<file path="src/rtl/hdmi_mode_pkg.sv">
// Shared types, widths and the raw per-mode timing table for the HDMI mode controller.
package hdmi_mode_pkg;

  typedef enum logic [2:0] {
    ST_IDLE,
    ST_SETUP,
    ST_SETTLE,
    ST_RUN,
    ST_DRAIN
  } state_t;

  typedef enum logic [1:0] {
    MODE_1080P   = 2'd0,
    MODE_720P    = 2'd1,
    MODE_480P    = 2'd2,
    MODE_640X480 = 2'd3
  } mode_t;

  localparam int TIMING_W  = 12;
  localparam int PATTERN_W = 8;
  localparam int RAMP_W    = 20;

  // Raw line/frame timing as published for each mode, before derivation.
  typedef struct packed {
    logic [TIMING_W-1:0] total;
    logic [TIMING_W-1:0] fp;
    logic [TIMING_W-1:0] bp;
    logic [TIMING_W-1:0] sync;
  } timing_t;

  localparam mode_t                RESET_MODE    = MODE_1080P;
  localparam logic [PATTERN_W-1:0] RESET_PATTERN = 8'd4;

  function automatic timing_t mode_h_timing(input mode_t mode);
    case (mode)
      MODE_1080P: return '{12'd2200, 12'd88,  12'd148, 12'd44};
      MODE_720P:  return '{12'd1650, 12'd110, 12'd220, 12'd40};
      MODE_480P:  return '{12'd858,  12'd16,  12'd60,  12'd62};
      default:    return '{12'd800,  12'd16,  12'd48,  12'd96};
    endcase
  endfunction

  function automatic timing_t mode_v_timing(input mode_t mode);
    case (mode)
      MODE_1080P: return '{12'd1125, 12'd4,  12'd36, 12'd5};
      MODE_720P:  return '{12'd750,  12'd5,  12'd20, 12'd5};
      MODE_480P:  return '{12'd525,  12'd9,  12'd30, 12'd6};
      default:    return '{12'd525,  12'd10, 12'd33, 12'd2};
    endcase
  endfunction

  // Per-pixel increment that makes a test ramp span one active line.
  function automatic logic [RAMP_W-1:0] mode_ramp_step(input mode_t mode);
    case (mode)
      MODE_1080P: return 20'd546;
      MODE_720P:  return 20'd819;
      MODE_480P:  return 20'd1456;
      default:    return 20'd1638;
    endcase
  endfunction

endpackage

</file>
<file path="src/rtl/hdmi_mode_rom.sv">
// Combinational mode table: turns a mode number into the sync generator
// thresholds and the active-area size / ramp step for the pattern generator.
module hdmi_mode_rom
  import hdmi_mode_pkg::*;
#(
  parameter int WIDTH_ADDR  = 12,
  parameter int HEIGHT_ADDR = 12
) (
  input  logic [1:0]                               mode,
  output logic [4*WIDTH_ADDR+4*HEIGHT_ADDR-1:0]    sync_cfg,
  output logic [WIDTH_ADDR-1:0]                    active_pixels,
  output logic [HEIGHT_ADDR-1:0]                   active_lines,
  output logic [RAMP_W-1:0]                        ramp_step
);

  timing_t h_t;
  timing_t v_t;

  logic [WIDTH_ADDR-1:0]  h_end, h_front_end, h_back_sync, h_fp, h_bp, h_sync_w;
  logic [HEIGHT_ADDR-1:0] v_end, v_front_end, v_back_sync, v_fp, v_bp, v_sync_w;

  // Derive counter thresholds from raw timing; all arithmetic wraps at the field width.
  always_comb begin
    h_t = mode_h_timing(mode_t'(mode));
    v_t = mode_v_timing(mode_t'(mode));

    h_fp        = WIDTH_ADDR'(h_t.fp);
    h_bp        = WIDTH_ADDR'(h_t.bp);
    h_sync_w    = WIDTH_ADDR'(h_t.sync);
    h_end       = WIDTH_ADDR'(h_t.total) - WIDTH_ADDR'(1);
    h_front_end = h_end - h_fp;
    h_back_sync = h_bp + h_sync_w;

    v_fp        = HEIGHT_ADDR'(v_t.fp);
    v_bp        = HEIGHT_ADDR'(v_t.bp);
    v_sync_w    = HEIGHT_ADDR'(v_t.sync);
    v_end       = HEIGHT_ADDR'(v_t.total) - HEIGHT_ADDR'(1);
    v_front_end = v_end - v_fp;
    v_back_sync = v_bp + v_sync_w;

    active_pixels = h_end - (h_fp + h_bp + h_sync_w);
    active_lines  = v_end - (v_fp + v_bp + v_sync_w);
    ramp_step     = mode_ramp_step(mode_t'(mode));

    sync_cfg = {h_end, h_front_end, h_back_sync, h_sync_w,
                v_end, v_front_end, v_back_sync, v_sync_w};
  end

endmodule

</file>
<file path="src/rtl/hdmi_mode_ctrl.sv">
// HDMI mode controller: programs the sync and pattern generators, waits for
// them to settle, then gates video out until a mode/pattern change request,
// which is applied at the next frame boundary.
module hdmi_mode_ctrl
  import hdmi_mode_pkg::*;
#(
  parameter int WIDTH_ADDR    = 12,
  parameter int HEIGHT_ADDR   = 12,
  parameter int SETTLE_CYCLES = 16
) (
  input  logic                                            CLK,
  input  logic                                            RST,
  input  logic                                            modeReq__ENA,
  input  logic [1:0]                                      modeReq_mode,
  input  logic                                            patternReq__ENA,
  input  logic [PATTERN_W-1:0]                            patternReq_pattern,
  output logic                                            req__RDY,
  input  logic                                            vSync,
  input  logic                                            syncSetup__RDY,
  input  logic                                            patSetup__RDY,
  output logic                                            setup__ENA,
  output logic [4*WIDTH_ADDR+4*HEIGHT_ADDR-1:0]           syncCfg,
  output logic [WIDTH_ADDR+HEIGHT_ADDR+PATTERN_W+RAMP_W-1:0] patCfg,
  output logic                                            outEnable,
  output logic [1:0]                                      curMode
);

  localparam logic [7:0] SETTLE_LAST = 8'(SETTLE_CYCLES - 1);

  state_t               state_q, state_d;
  mode_t                lat_mode, cur_mode;
  logic [PATTERN_W-1:0] lat_pattern;
  logic [7:0]           settle_cnt;
  logic                 vsync_q;
  logic                 vsync_rise;
  logic                 setup_ena;
  logic                 in_run;

  logic [4*WIDTH_ADDR+4*HEIGHT_ADDR-1:0] rom_sync_cfg;
  logic [WIDTH_ADDR-1:0]                 rom_active_pixels;
  logic [HEIGHT_ADDR-1:0]                rom_active_lines;
  logic [RAMP_W-1:0]                     rom_ramp_step;

  hdmi_mode_rom #(
    .WIDTH_ADDR  (WIDTH_ADDR),
    .HEIGHT_ADDR (HEIGHT_ADDR)
  ) u_rom (
    .mode          (lat_mode),
    .sync_cfg      (rom_sync_cfg),
    .active_pixels (rom_active_pixels),
    .active_lines  (rom_active_lines),
    .ramp_step     (rom_ramp_step)
  );

  assign in_run     = (state_q == ST_RUN);
  assign vsync_rise = vSync & ~vsync_q;

  // State register plus request latches, settle counter and vSync history.
  always_ff @(posedge CLK or posedge RST) begin
    if (RST) begin
      state_q     <= ST_IDLE;
      lat_mode    <= RESET_MODE;
      lat_pattern <= RESET_PATTERN;
      cur_mode    <= RESET_MODE;
      settle_cnt  <= 8'd0;
      vsync_q     <= 1'b0;
    end else begin
      state_q <= state_d;
      vsync_q <= vSync;
      if (state_q == ST_SETTLE) begin
        settle_cnt <= settle_cnt + 8'd1;
      end else begin
        settle_cnt <= 8'd0;
      end
      if (setup_ena) begin
        cur_mode <= lat_mode;
      end
      if (in_run && modeReq__ENA) begin
        lat_mode <= mode_t'(modeReq_mode);
      end
      if (in_run && patternReq__ENA) begin
        lat_pattern <= patternReq_pattern;
      end
    end
  end

  // Next-state logic and the one-cycle setup strobe.
  always_comb begin
    state_d   = state_q;
    setup_ena = 1'b0;
    case (state_q)
      ST_IDLE:   state_d = ST_SETUP;
      ST_SETUP: begin
        if (syncSetup__RDY && patSetup__RDY) begin
          setup_ena = 1'b1;
          state_d   = ST_SETTLE;
        end
      end
      ST_SETTLE: begin
        if (settle_cnt == SETTLE_LAST) begin
          state_d = ST_RUN;
        end
      end
      ST_RUN: begin
        if (modeReq__ENA || patternReq__ENA) begin
          state_d = ST_DRAIN;
        end
      end
      ST_DRAIN: begin
        if (vsync_rise) begin
          state_d = ST_SETUP;
        end
      end
      default:   state_d = ST_IDLE;
    endcase
  end

  assign setup__ENA = setup_ena;
  assign req__RDY   = in_run;
  assign outEnable  = (state_q == ST_RUN) || (state_q == ST_DRAIN);
  assign curMode    = cur_mode;
  assign syncCfg    = setup_ena ? rom_sync_cfg : '0;
  assign patCfg     = setup_ena ? {rom_active_pixels, rom_active_lines, lat_pattern, rom_ramp_step} : '0;

endmodule

</file>
<file path="config.mk">
export PLATFORM = ihp-sg13g2
export DESIGN_NAME = hdmi_mode_ctrl
export DESIGN_NICKNAME = d
export VERILOG_FILES = /design/src/rtl/hdmi_mode_pkg.sv /design/src/rtl/hdmi_mode_rom.sv /design/src/rtl/hdmi_mode_ctrl.sv
export SDC_FILE = /design/constraint.sdc
export NUM_CORES = 1
export LEC_CHECK = 0
export BUFFER_PORTS_ARGS = -buffer_cell sg13g2_buf_2
export CAP_MARGIN = 5
export CORE_ASPECT_RATIO = 0.7
export CORE_MARGIN = 20
export CORE_UTILIZATION = 51
export DETAILED_ROUTE_END_ITERATION = 16
export PLACE_DENSITY = 0.89
export SLEW_MARGIN = 20
export SYNTH_ARGS = -nofsm -noshare
export SYNTH_HDL_FRONTEND = slang
export SYNTH_HIERARCHICAL = 1
export SYNTH_SLANG_ARGS = --single-unit
</file>
<file path="constraint.sdc">
create_clock -name CLK -period 1.96 [get_ports CLK]
set_input_delay 0.196 -clock CLK [delete_from_list [all_inputs] [get_ports CLK]]
set_output_delay 0.196 -clock CLK [all_outputs]
set_load 0.01 [all_outputs]
</file>
Word level (Yosys, flattened, before mapping)
Index checks and enable logic that the tools add are counted.

$add $sub $neg: 13. Equality and inequality tests: 11. Muxes and demuxes: 13. Bitwise operators: 2. Reduce and logical (&&, ||, !) cells: 8.

Operators by type and width (number): $pmux 48 s3 (1); $pmux 47 s3 (1); $mux 96 (1); $add 12x12->12 (6); $mux 52 (1); $sub 12x12->12 (4); $pmux 11 s3 (1); $pmux 3 s5 (1); $mux 3 (4); $sub 11x1->12 const B (1); $sub 12x1->12 const B (1); $add 8x1->8 const B (1); $eq 8x4->1 const B (1); $mux 8 (1); $eq 3x2->1 const B (2); $ne 2x1->1 const B (2); $ne 2x2->1 const B (2); $reduce_and 4->1 (1); $eq 3x1->1 const B (1); $eq 3x3->1 const B (1); $logic_and 1x1->1 (3); $logic_not 3->1 (1); $eq 2x1->1 const B (1); $eq 2x2->1 const B (1); 5 further kinds (7).

Register bits after elaboration: 24. Bits of input ports: 17. Output and inout port bits: 153. Word-level logic and storage cells: 53.

Longest topological paths before layout
Gate-level depths: netlist of the first run.

Word-level depth: 6. Gate-level depth with buffers: 6. Gate-level depth less buffers: 4.

Hierarchy
Netlist of the first run, hierarchy kept.

Modules (own cells, without submodules): hdmi_mode_ctrl (instances 1, cells an instance 250, area an instance 3530.8 um^2, sequential area each 1175.7 um^2); hdmi_mode_rom (instances 1, cells an instance 144, area an instance 1144.9 um^2, sequential area each 0.0 um^2).

Least setup slack after synthesis of the first run
No wires, ideal clock.

Kind: reg-to-output. Start point: register lat_mode[1]. End point: output syncCfg[14]. Arrival: 0.799 ns. Required time: 1.764 ns. Path slack: 0.965 ns. Cell stages (with the launch flop): 5. Path buffers: 2. Cells stage by stage: dfrbpq_1 > buf_16 > nor2b_1 > buf_1 > and2_1.

Word-level cells in the longest chain between the ends: 4. Elaborated cells on any way between the ends: 6.

Ends and longest elaborated chain: from (decl) (line hdmi_mode_ctrl.sv:31) `mode_t lat_mode, cur_mode;`; from (signal assigned) (line hdmi_mode_ctrl.sv:79) `lat_mode <= mode_t'(modeReq_mode);`; $eq 2x2->1, or another cell as far along (line hdmi_mode_pkg.sv:44) `case (mode)`; $pmux 47 s3 * (line hdmi_mode_pkg.sv:44); $add 12x12->12 * (line hdmi_mode_rom.sv:39) `v_back_sync = v_bp + v_sync_w;`; named net rom_sync_cfg[14] (line hdmi_mode_ctrl.sv:39) `logic [4*WIDTH_ADDR+4*HEIGHT_ADDR-1:0] rom_sync_cfg;`; $mux 96 * (line hdmi_mode_ctrl.sv:122) `assign syncCfg = setup_ena ? rom_sync_cfg : '0;`; to (decl) (line hdmi_mode_ctrl.sv:22) `output logic [4*WIDTH_ADDR+4*HEIGHT_ADDR-1:0] syncCfg,`.

Mark *: on every way through the listed nets, which the timed path passes. The rest lies on a longest branch.

Final worst setup path of the first run
Start point: register state_q[0]. End point: output syncCfg[16].

Word-level cells in the longest chain between the ends: 3.

Ends and longest elaborated chain: from (decl) (line hdmi_mode_ctrl.sv:30) `state_t state_q, state_d;`; from (signal assigned) (line hdmi_mode_ctrl.sv:68) `state_q <= state_d;`; $eq 3x1->1 (line hdmi_mode_ctrl.sv:91) `case (state_q)`; $mux 1 (line hdmi_mode_ctrl.sv:91); $mux 96 (line hdmi_mode_ctrl.sv:122).

Every way passes these cells.

==> impl_metrics.json, run 1 <==
{
  "cts_resized": 0,
  "clk_latency_ns": 0.19,
  "clockBufferDepth": 2,
  "well_tap_count": 0,
  "antenna_found_initial": 0,
  "cts.sinks": 24,
  "ys_types": 30,
  "critPathKind": "reg -> out",
  "cts_buffers": 5,
  "cp.arrival_ns": 1.47,
  "dr.pass1.iters": 4,
  "synth_top_area_share_pct": 28.9,
  "post_dp_cell_area_sq_um": 5110,
  "fin_setup_tns_ns": 0,
  "fin_crit_ns": 1.67,
  "power_density_nw_per_um2": 427,
  "nFillCells": 510,
  "via_per_inst": 4.46,
  "min_period_over_period_pct": 85.2,
  "num_io_pins": 170,
  "slew_violations": 0,
  "wl_metal2_mm": 5.98,
  "syn_inst": 394,
  "hold_class": "in -> reg",
  "drv_fanout": 0,
  "critPathMaxFanout": 8,
  "totalWireLength_mm": 11.0,
  "rows": 20,
  "syn_area_sq_um": 4680,
  "leakagePower_nw": 241,
  "run_status": "finished, final reports clean",
  "drive_gt1_share_pct": 28.6,
  "die-area_sq_um": 18600,
  "fin_area_sq_um": 5180,
  "ys_ff_latch": 24,
  "overflow": 0,
  "crit_path_start_kind": "flop",
  "placed_cells": 463,
  "coreArea_sq_um": 8640,
  "ys_seq_area_share_pct": 25.1,
  "grt_pass1_wl_mm": 15.9,
  "synth_common_cells": "149 x and2_1, 128 x buf_1, 24 x dfrbpq_1",
  "area_growth_pct": 10.9,
  "fmax_mhz": 599,
  "tightest_slew_ns": 0.252,
  "nets": 487,
  "setup_viol": 0,
  "grt_usage_pct": 7.78,
  "die_y_um": 120,
  "final_cells": 468,
  "ant_nets": 0,
  "grt_setup_unrepaired": "false",
  "die_w_um": 154,
  "grt_max_degree": 9,
  "crit_path_end_kind": "output pin",
  "cts_hold_buf": 0,
  "synth_ff_type": "dfrbpq_1",
  "clkTransAtPathRegs_ns": 0.04,
  "tritoncts": "done",
  "synth_area_leaders": "and2_1 29%, dfrbpq_1 25%, buf_1 20%, buf_8 5.0%, mux2_1 4.3%",
  "post_synth.cell_area_avg_sq_um": 11.9,
  "timing.hold.ws_ns": 0.103,
  "relSlewSlack_pct": 90.0,
  "drt-initial-drc-count": 89,
  "first_global_vias": 2146,
  "peakVddDrop_mv": 5.99,
  "htreeDepth": 2,
  "drcViolationCount": 0,
  "initial_core_util_pct": 54.1,
  "synthMostInstantiatedCell": "and2_1",
  "wire_per_inst_um": 23.5,
  "yosys.area.top_type": "and2_1",
  "dp_hpwl_mm": 9.69,
  "max_cap_violations": 0,
  "gp_congestion": 0.615,
  "hold_viol": 0,
  "clock-root-buffer": "buf_4",
  "dr_total_vias": 2086,
  "postCtsSetupBuffers": 0,
  "synth_warnings": 4,
  "route.metal4.wl_um": 42,
  "cp.required_ns": 1.76,
  "port_buffers": 123,
  "worst_slack_ns": 0.289,
  "clock_skew_ns": 0.00187,
  "wl_metal3_mm": 4.98,
  "dpl_worst_slack_ns": 0.466,
  "antennaDiodeCount": 0
}
-- final cells by class --
cell class	count	area, sq um	share of cell area (%)
multi-input cells	214	2090	40.3
repair buffers	158	1380	26.5
flip-flops and latches	24	1180	22.7
tie cells	60	435	8.40
clock buffers	5	72.6	1.40
inverters	7	38.1	0.735
-- placed cells by master (no fill, tap or decap), drive strengths merged, types with 2 or more instances in the layout --
cell / Yosys / final
nand3: 3 / 3
xnor2: 3 / 3
buf: 147 / 163
nor3: 2 / 2
or2: 2 / 2
nand2: 5 / 5
inv: 7 / 7
nor2b: 6 / 6
nand4: 2 / 2
xor2: 6 / 6
nor2: 13 / 13
nand2b: 3 / 3
mux2: 11 / 11
tiehi: 1 / 14
dfrbpq: 24 / 24
and2: 149 / 149
o21ai: 3 / 3
a21oi: 2 / 2
tielo: 1 / 46
-- cells by family (layout without fill, tap and decap cells) --
logic type,after synthesis,after routing,share of synthesized area (%)
AO/OA/AOI/OAI,6,6,1.20
XOR/XNOR,9,9,2.79
buffers and inverters,154,170,29.9
flip-flops,24,24,25.1
multiplexers,11,11,4.27
other,2,60,0.310
AND/OR/NAND/NOR,188,188,36.4
-- per-layer routing --
metal / GRT usage (%) / part of all wire [%] / vias up
Metal1: - / - / 1179
Metal2: 19.4 / 54 / 899
Metal3: 12.6 / 45 / 8
Metal4: 0 / 0.38 / 0
Metal5: 0 / 0 / -
-- critical path, cell delays in order (launching register included) --
cell and delay [ns]:
dfrbpq_1 0.23, nand3_1 0.13, nor3_2 0.18, buf_2 0.16, buf_2 0.13, buf_2 0.11, buf_1 0.14, and2_1 0.12
buf_2 0.09
-- sequential cells by signal, indices dropped and copies added (netlist names) --
name	flops
lat_pattern	8
settle_cnt	8
vsync_q	1
state_q	3
lat_mode	2
curMode	2
-- metrics by stage --
stage | utilization [%] | power, mW
global route | 60.0 | 2.36
global placement | 59.2 | 1.98
finish | 60.0 | 2.21
CTS | 60.0 | 2.22
detailed placement | 59.2 | 2.02
floorplan | - | 2.05
-- path summary, 6_finish.rpt --
kind / from / endpoint / slack [ns] / depth (start not counted)
setup / recovery: state_q[0]$_DFFE_PP0P_ / syncCfg[16] / 0.29 / 8
hold / removal: vSync / vsync_q$_DFF_PP0_ / 0.10 / 1
min in group asynchronous: RST / lat_pattern[3]$_DFFE_PP0P_ / 0.22 / 2
max in group asynchronous: RST / curMode[1]$_DFFE_PP0P_ / 1.21 / 4
hold reg to reg: lat_pattern[1]$_DFFE_PP0P_ / lat_pattern[1]$_DFFE_PP0P_ / 0.32 / 1
setup reg to reg: state_q[0]$_DFFE_PP0P_ / curMode[0]$_DFFE_PP0P_ / 0.76 / 5
-- power by group --
part           internal [mW]  total (mW)  switching [mW]
Clock                 0.0940       0.195           0.101
Combinational          0.469        1.05           0.583
Sequential             0.881       0.968          0.0863
Total                   1.44        2.21           0.770
Power figures use the tool's default switching activity.
==> run 2: changes to the inputs <==
--- a/config.mk
+++ b/config.mk
@@ -9,9 +9,10 @@
 export CAP_MARGIN = 5
 export CORE_ASPECT_RATIO = 0.7
 export CORE_MARGIN = 20
-export CORE_UTILIZATION = 51
+export CORE_UTILIZATION = 52
+export CTS_BUF_LIST = sg13g2_buf_4
 export DETAILED_ROUTE_END_ITERATION = 16
-export PLACE_DENSITY = 0.89
+export PLACE_DENSITY = 0.91
 export SLEW_MARGIN = 20
 export SYNTH_ARGS = -nofsm -noshare
 export SYNTH_HDL_FRONTEND = slang
==> run 2 against run 1 <==
Via count rose by 2.7%. Final cell count is 0.43% higher. First-iteration DRC count grew 3.4%. Sequential cell count did not move. Critical endpoint is now syncCfg[74]. Utilization grew 1.9 points.
==> impl_metrics.json, run 2 (synthesis gave the netlist of run 1 again) <==
{
  "fmax_mhz": 610,
  "min_period_over_period_pct": 83.6,
  "final_cell_mix": "149 x and2_1, 127 x buf_2, 46 x tielo, 28 x buf_1, 24 x dfrbpq_1",
  "power_density_nw_per_um2": 428,
  "drive_gt1_share_pct": 29.8,
  "slew_violations": 0,
  "wire_per_inst_um": 23.7,
  "p_switching_mw": 0.782,
  "via_per_inst": 4.56,
  "crit_path_end_kind": "output pin",
  "tritoncts": "done",
  "reg2reg_depth": 4,
  "dr.pass1.iters": 4,
  "die-area_sq_um": 18300,
  "final_common_cell": "and2_1",
  "rows": 20,
  "die_y_um": 119,
  "slowest_stage": "nor3_2",
  "port_buffers": 123,
  "grt_setup_unrepaired": "false",
  "leakagePower_nw": 229,
  "peakVddDrop_mv": 3.12,
  "pwr-share-seq_pct": 43.0,
  "comb_power_share_pct": 48.4,
  "fin_setup_tns_ns": 0,
  "antennaDiodeCount": 0,
  "cp.required_ns": 1.76,
  "rr_endpoint": "curMode[0]$_DFFE_PP0P_",
  "initial_core_util_pct": 54.8,
  "hold_viol": 0,
  "grt_max_degree": 9,
  "dr_total_vias": 2143,
  "postCtsSetupBuffers": 0,
  "timing.hold.ws_ns": 0.106,
  "clock-root-buffer": "buf_4",
  "dp_hpwl_mm": 9.66,
  "critPathKind": "reg -> out",
  "first_global_vias": 2055,
  "gp_congestion": 0.596,
  "r2r_slack_ns": 0.79,
  "fin_crit_ns": 1.64,
  "cts_buffers": 5,
  "antenna_found_initial": 0,
  "clock_skew_ns": 0.00452,
  "tightest_slew_ns": 0.369,
  "clk_latency_ns": 0.19,
  "cts_hold_buf": 0,
  "cts_resized": 0,
  "max_stage_delay_ns": 0.33,
  "cts.sinks": 24,
  "well_tap_count": 0,
  "drv_fanout": 0,
  "num_io_pins": 170,
  "drcViolationCount": 0,
  "min_from": "vSync",
  "run_status": "finished, final reports clean",
  "relSlewSlack_pct": 85.3,
  "grt_pass1_wl_mm": 15.6,
  "clockBufferDepth": 2,
  "reg_top3": "lat_pattern x8, settle_cnt x8, state_q x3",
  "ant_nets": 0,
  "crit_start": "state_q[0]$_DFFE_PP0P_",
  "totalWireLength_mm": 11.1,
  "cp_cell_sequence": "nand3_1, nor3_2, buf_8, buf_1, and2_1, buf_2",
  "max_cap_violations": 0,
  "grt_usage_pct": 7.72,
  "cp.arrival_ns": 1.44,
  "r2r-start": "state_q[0]$_DFFE_PP0P_",
  "area_growth_pct": 13.0,
  "setup_viol": 0,
  "nFillCells": 516,
  "htreeDepth": 2,
  "p_int_mw": 1.48,
  "overflow": 0,
  "crit_path_start_kind": "flop",
  "switching_share_pct": 34.6,
  "coreArea_sq_um": 8530,
  "crit_end": "syncCfg[74]",
  "drt-initial-drc-count": 92,
  "hold_class": "in -> reg",
  "power_frac_clock_pct": 8.7,
  "nets": 489,
  "die_w_um": 153,
  "clkTransAtPathRegs_ns": 0.04,
  "critPathMaxFanout": 8
}
run 2: cell types whose count changed in the layout (fill, tap and decap cells not counted), sizes merged:
cell | before | now
buf | 163 | 165
run 2: critical path, delay by kind of cell, from the launching register on:
kind                   cells  cell delay (ns)
flip-flops                 1             0.24
AND/OR/NAND/NOR            3             0.60
buffers and inverters      3             0.40
run 2: worst min-delay path by stage:
stage                                      end  slack [ns]  depth (start not counted)
CTS                          vsync_q$_DFF_PP0_         0.1                          1
global route                 vsync_q$_DFF_PP0_        0.09                          1
floorplan                    vsync_q$_DFF_PP0_        0.23                          0
global placement             vsync_q$_DFF_PP0_        0.29                          1
finish                       vsync_q$_DFF_PP0_        0.11                          1
detailed placement  lat_pattern[2]$_DFFE_PP1P_        0.30                          2
run 2: final cells by class:
type | count | area, sq um | share of cell area, %
tie cells | 60 | 435 | 8.24
flip-flops and latches | 24 | 1180 | 22.3
clock buffers | 5 | 72.6 | 1.37
multi-input cells | 214 | 2090 | 39.5
repair buffers | 160 | 1470 | 27.9
inverters | 7 | 38.1 | 0.721
run 2: power groups by stage:
stage | sequential [mW] | clock [mW] | combinational [mW]
floorplan | 0.963 | 0 | 1.09
global placement | 0.972 | 0 | 1.05
detailed placement | 0.980 | 0 | 1.08
CTS | 0.974 | 0.198 | 1.09
global route | 0.990 | 0.216 | 1.19
finish | 0.971 | 0.196 | 1.09
run 2: through the flow:
stage,cells,instance area (sq um),utilization [%],total power [mW],setup slack [ns]
after floorplan,452,5100,-,2.05,0.965
after global placement,465,5210,61.1,2.03,0.532
after detailed placement,465,5210,61.1,2.06,0.476
after CTS,470,5280,61.9,2.26,0.257
after global routing,470,5280,61.9,2.40,0.190
final,470,5280,61.9,2.26,0.321
run 2: layer usage:
| metal | part of all wire [%] | up-vias | GRT usage (%) | routed length [um] |
|---|---|---|---|---|
| Metal2 | 55 | 926 | 20.0 | 6080 |
| Metal1 | - | 1179 | - | - |
| Metal4 | 2.1 | 0 | 0 | 232 |
| Metal5 | 0 | - | 0 | 0 |
| Metal3 | 43 | 38 | 11.9 | 4810 |
==> run 3: changes to the inputs <==
--- a/config.mk
+++ b/config.mk
@@ -9,10 +9,10 @@
 export CAP_MARGIN = 5
 export CORE_ASPECT_RATIO = 0.7
 export CORE_MARGIN = 20
-export CORE_UTILIZATION = 52
+export CORE_UTILIZATION = 43
 export CTS_BUF_LIST = sg13g2_buf_4
 export DETAILED_ROUTE_END_ITERATION = 16
-export PLACE_DENSITY = 0.91
+export PLACE_DENSITY = 0.8
 export SLEW_MARGIN = 20
 export SYNTH_ARGS = -nofsm -noshare
 export SYNTH_HDL_FRONTEND = slang
==> constraint.sdc (replaced) <==
create_clock -name CLK -period 1.5 [get_ports CLK]
set_input_delay 0.15 -clock CLK [delete_from_list [all_inputs] [get_ports CLK]]
set_output_delay 0.15 -clock CLK [all_outputs]
set_load 0.01 [all_outputs]
==> run 3 against run 2 <==
Sequential share of layout area about the same. Via count increased by 0.75%. Die area increased by 14%. Critical path depth increased by 1. First-iteration DRC count increased by 65%. Final cell count increased by 1.1%. Routed wire length decreased by 0.14%. Sequential cell count unchanged. Power increased by 31%. Utilization decreased by 11 points. Largest cell class unchanged.
==> impl_metrics.json, run 3 (synthesis gave the netlist of run 1 again) <==
{
  "run_status": "finished, final reports clean",
  "rr_endpoint": "lat_pattern[5]$_DFFE_PP0P_",
  "tightest_slew_ns": 0.235,
  "clkTransAtPathRegs_ns": 0.04,
  "power.total_mw": 2.95,
  "grt_max_degree": 9,
  "wire_per_inst_um": 23.4,
  "grtUsagemetal3_pct": 10.6,
  "grtUsagemetal4_pct": 0,
  "min_from": "vSync",
  "antennaDiodeCount": 0,
  "clk_latency_ns": 0.19,
  "max_cap_violations": 0,
  "coreArea_sq_um": 10300,
  "die_w_um": 165,
  "regArea_sq_um": 1180,
  "grt.busiest_layer": "Metal2",
  "antenna_found_initial": 0,
  "cp.required_ns": 1.35,
  "totalWireLength_mm": 11.1,
  "ant_nets": 0,
  "cts_hold_buf": 0,
  "cts_buffers": 5,
  "r2r_slack_ns": 0.39,
  "rows": 22,
  "leakagePower_nw": 342,
  "cts.sinks": 24,
  "peakVddDrop_mv": 5.92,
  "port_buffers": 123,
  "placed_cells": 467,
  "num_io_pins": 170,
  "r2r-start": "state_q[1]$_DFFE_PP0P_",
  "overflow": 0,
  "drive_gt1_share_pct": 32.0,
  "cp.arrival_ns": 1.24,
  "nFillCells": 644,
  "fin_crit_ns": 1.39,
  "drt-initial-drc-count": 152,
  "die-area_sq_um": 20900,
  "critPathMaxFanout": 8,
  "grt_setup_unrepaired": "true",
  "hold_depth": 1,
  "crit_path_end_kind": "output pin",
  "gp_congestion": 0.582,
  "final_cells": 475,
  "final_cell_mix": "149 x and2_1, 138 x buf_2, 46 x tielo, 23 x dfrbpq_1, 22 x buf_1",
  "relSlewSlack_pct": 90.6,
  "min_period_over_period_pct": 92.7,
  "fmax_mhz": 719,
  "htreeDepth": 2,
  "clock_skew_ns": 0.00238,
  "drcViolationCount": 0,
  "initial_core_util_pct": 45.2,
  "hold_class": "in -> reg",
  "die_y_um": 127,
  "reg2reg_depth": 4,
  "hold_viol": 0,
  "grt_pass1_wl_mm": 15.9,
  "reg_top3": "lat_pattern x8, settle_cnt x8, state_q x3",
  "grt_usage_pct": 6.80,
  "crit_path_start_kind": "flop",
  "multi_input_area_sq_um": 2090,
  "via_per_inst": 4.55,
  "drv_fanout": 0,
  "well_tap_count": 0,
  "worst_slack_ns": 0.110,
  "clockBufferDepth": 2,
  "dr_total_vias": 2159,
  "area_growth_pct": 13.2,
  "critPathKind": "reg -> out",
  "dp_hpwl_mm": 9.68,
  "tritoncts": "done",
  "power_density_nw_per_um2": 558,
  "setup_viol": 0,
  "final_common_cell": "and2_1",
  "clock-root-buffer": "buf_4",
  "timing.hold.ws_ns": 0.0523,
  "slew_violations": 0,
  "fin_setup_tns_ns": 0,
  "nets": 494,
  "first_global_vias": 2106,
  "metal2_usage_pct": 17.4,
  "worstHoldEndpoint": "vsync_q$_DFF_PP0_",
  "dr.pass1.iters": 4,
  "dpl_worst_slack_ns": 0.193
}
[run 3: worst max-delay path by stage]
| stage | slack [ns] | cells after the start | to | startpoint |
|---|---|---|---|---|
| after detailed placement | 0.19 | 7 | patCfg[7] | state_q[0]$_DFFE_PP0P_ |
| after floorplan | 0.55 | 4 | syncCfg[14] | lat_mode[1]$_DFFE_PP0P_ |
| after global placement | 0.25 | 8 | syncCfg[16] | patSetup__RDY |
| after global routing | -0.006 | 7 | patCfg[27] | state_q[0]$_DFFE_PP0P_ |
| final | 0.11 | 7 | patCfg[27] | state_q[0]$_DFFE_PP0P_ |
| after CTS | 0.008 | 7 | patCfg[7] | state_q[0]$_DFFE_PP0P_ |
[run 3: cell type report]
type	count	share of cell area [%]
clock buffers	5	1.37
repair buffers	165	28.0
inverters	7	0.720
multi-input cells	214	39.4
tie cells	60	8.22
flip-flops and latches	24	22.2
[run 3: repair_timing]
| item | CTS | global route |
|---|---|---|
| pin swaps | 0 | 2 |
| resized for setup | 6 | 18 |
| gates cloned | 0 | 0 |
| setup endpoints to repair | 26 | 73 |
| setup buffers | 0 | 3 |
| hold endpoints to repair | 0 | 0 |
[run 3: through the flow]
step	utilization (%)	instance area, sq um
detailed placement	49.7	5140
global route	51.2	5290
finish	51.2	5290
CTS	50.5	5220
global placement	49.7	5140
floorplan	-	5100
[run 3: power by group]
group / total, mW / internal (mW) / switching (mW)
Clock: 0.248 / 0.123 / 0.125
Combinational: 1.44 / 0.662 / 0.779
Sequential: 1.26 / 1.15 / 0.110
Total: 2.95 / 1.94 / 1.01
[run 3: metal layers]
metal	vias to the layer above	wire, um
Metal5	-	0
Metal4	0	177
Metal3	29	4720
Metal2	938	6210
Metal1	1192	-
[run 3: worst max-delay path, cell delays in order, from the launching register on]
cell and delay (ns):
dfrbpq_2 0.21, nand3_1 0.13, nor3_2 0.15, buf_4 0.14
buf_2 0.12, buf_2 0.11, and2_1 0.10, buf_2 0.09
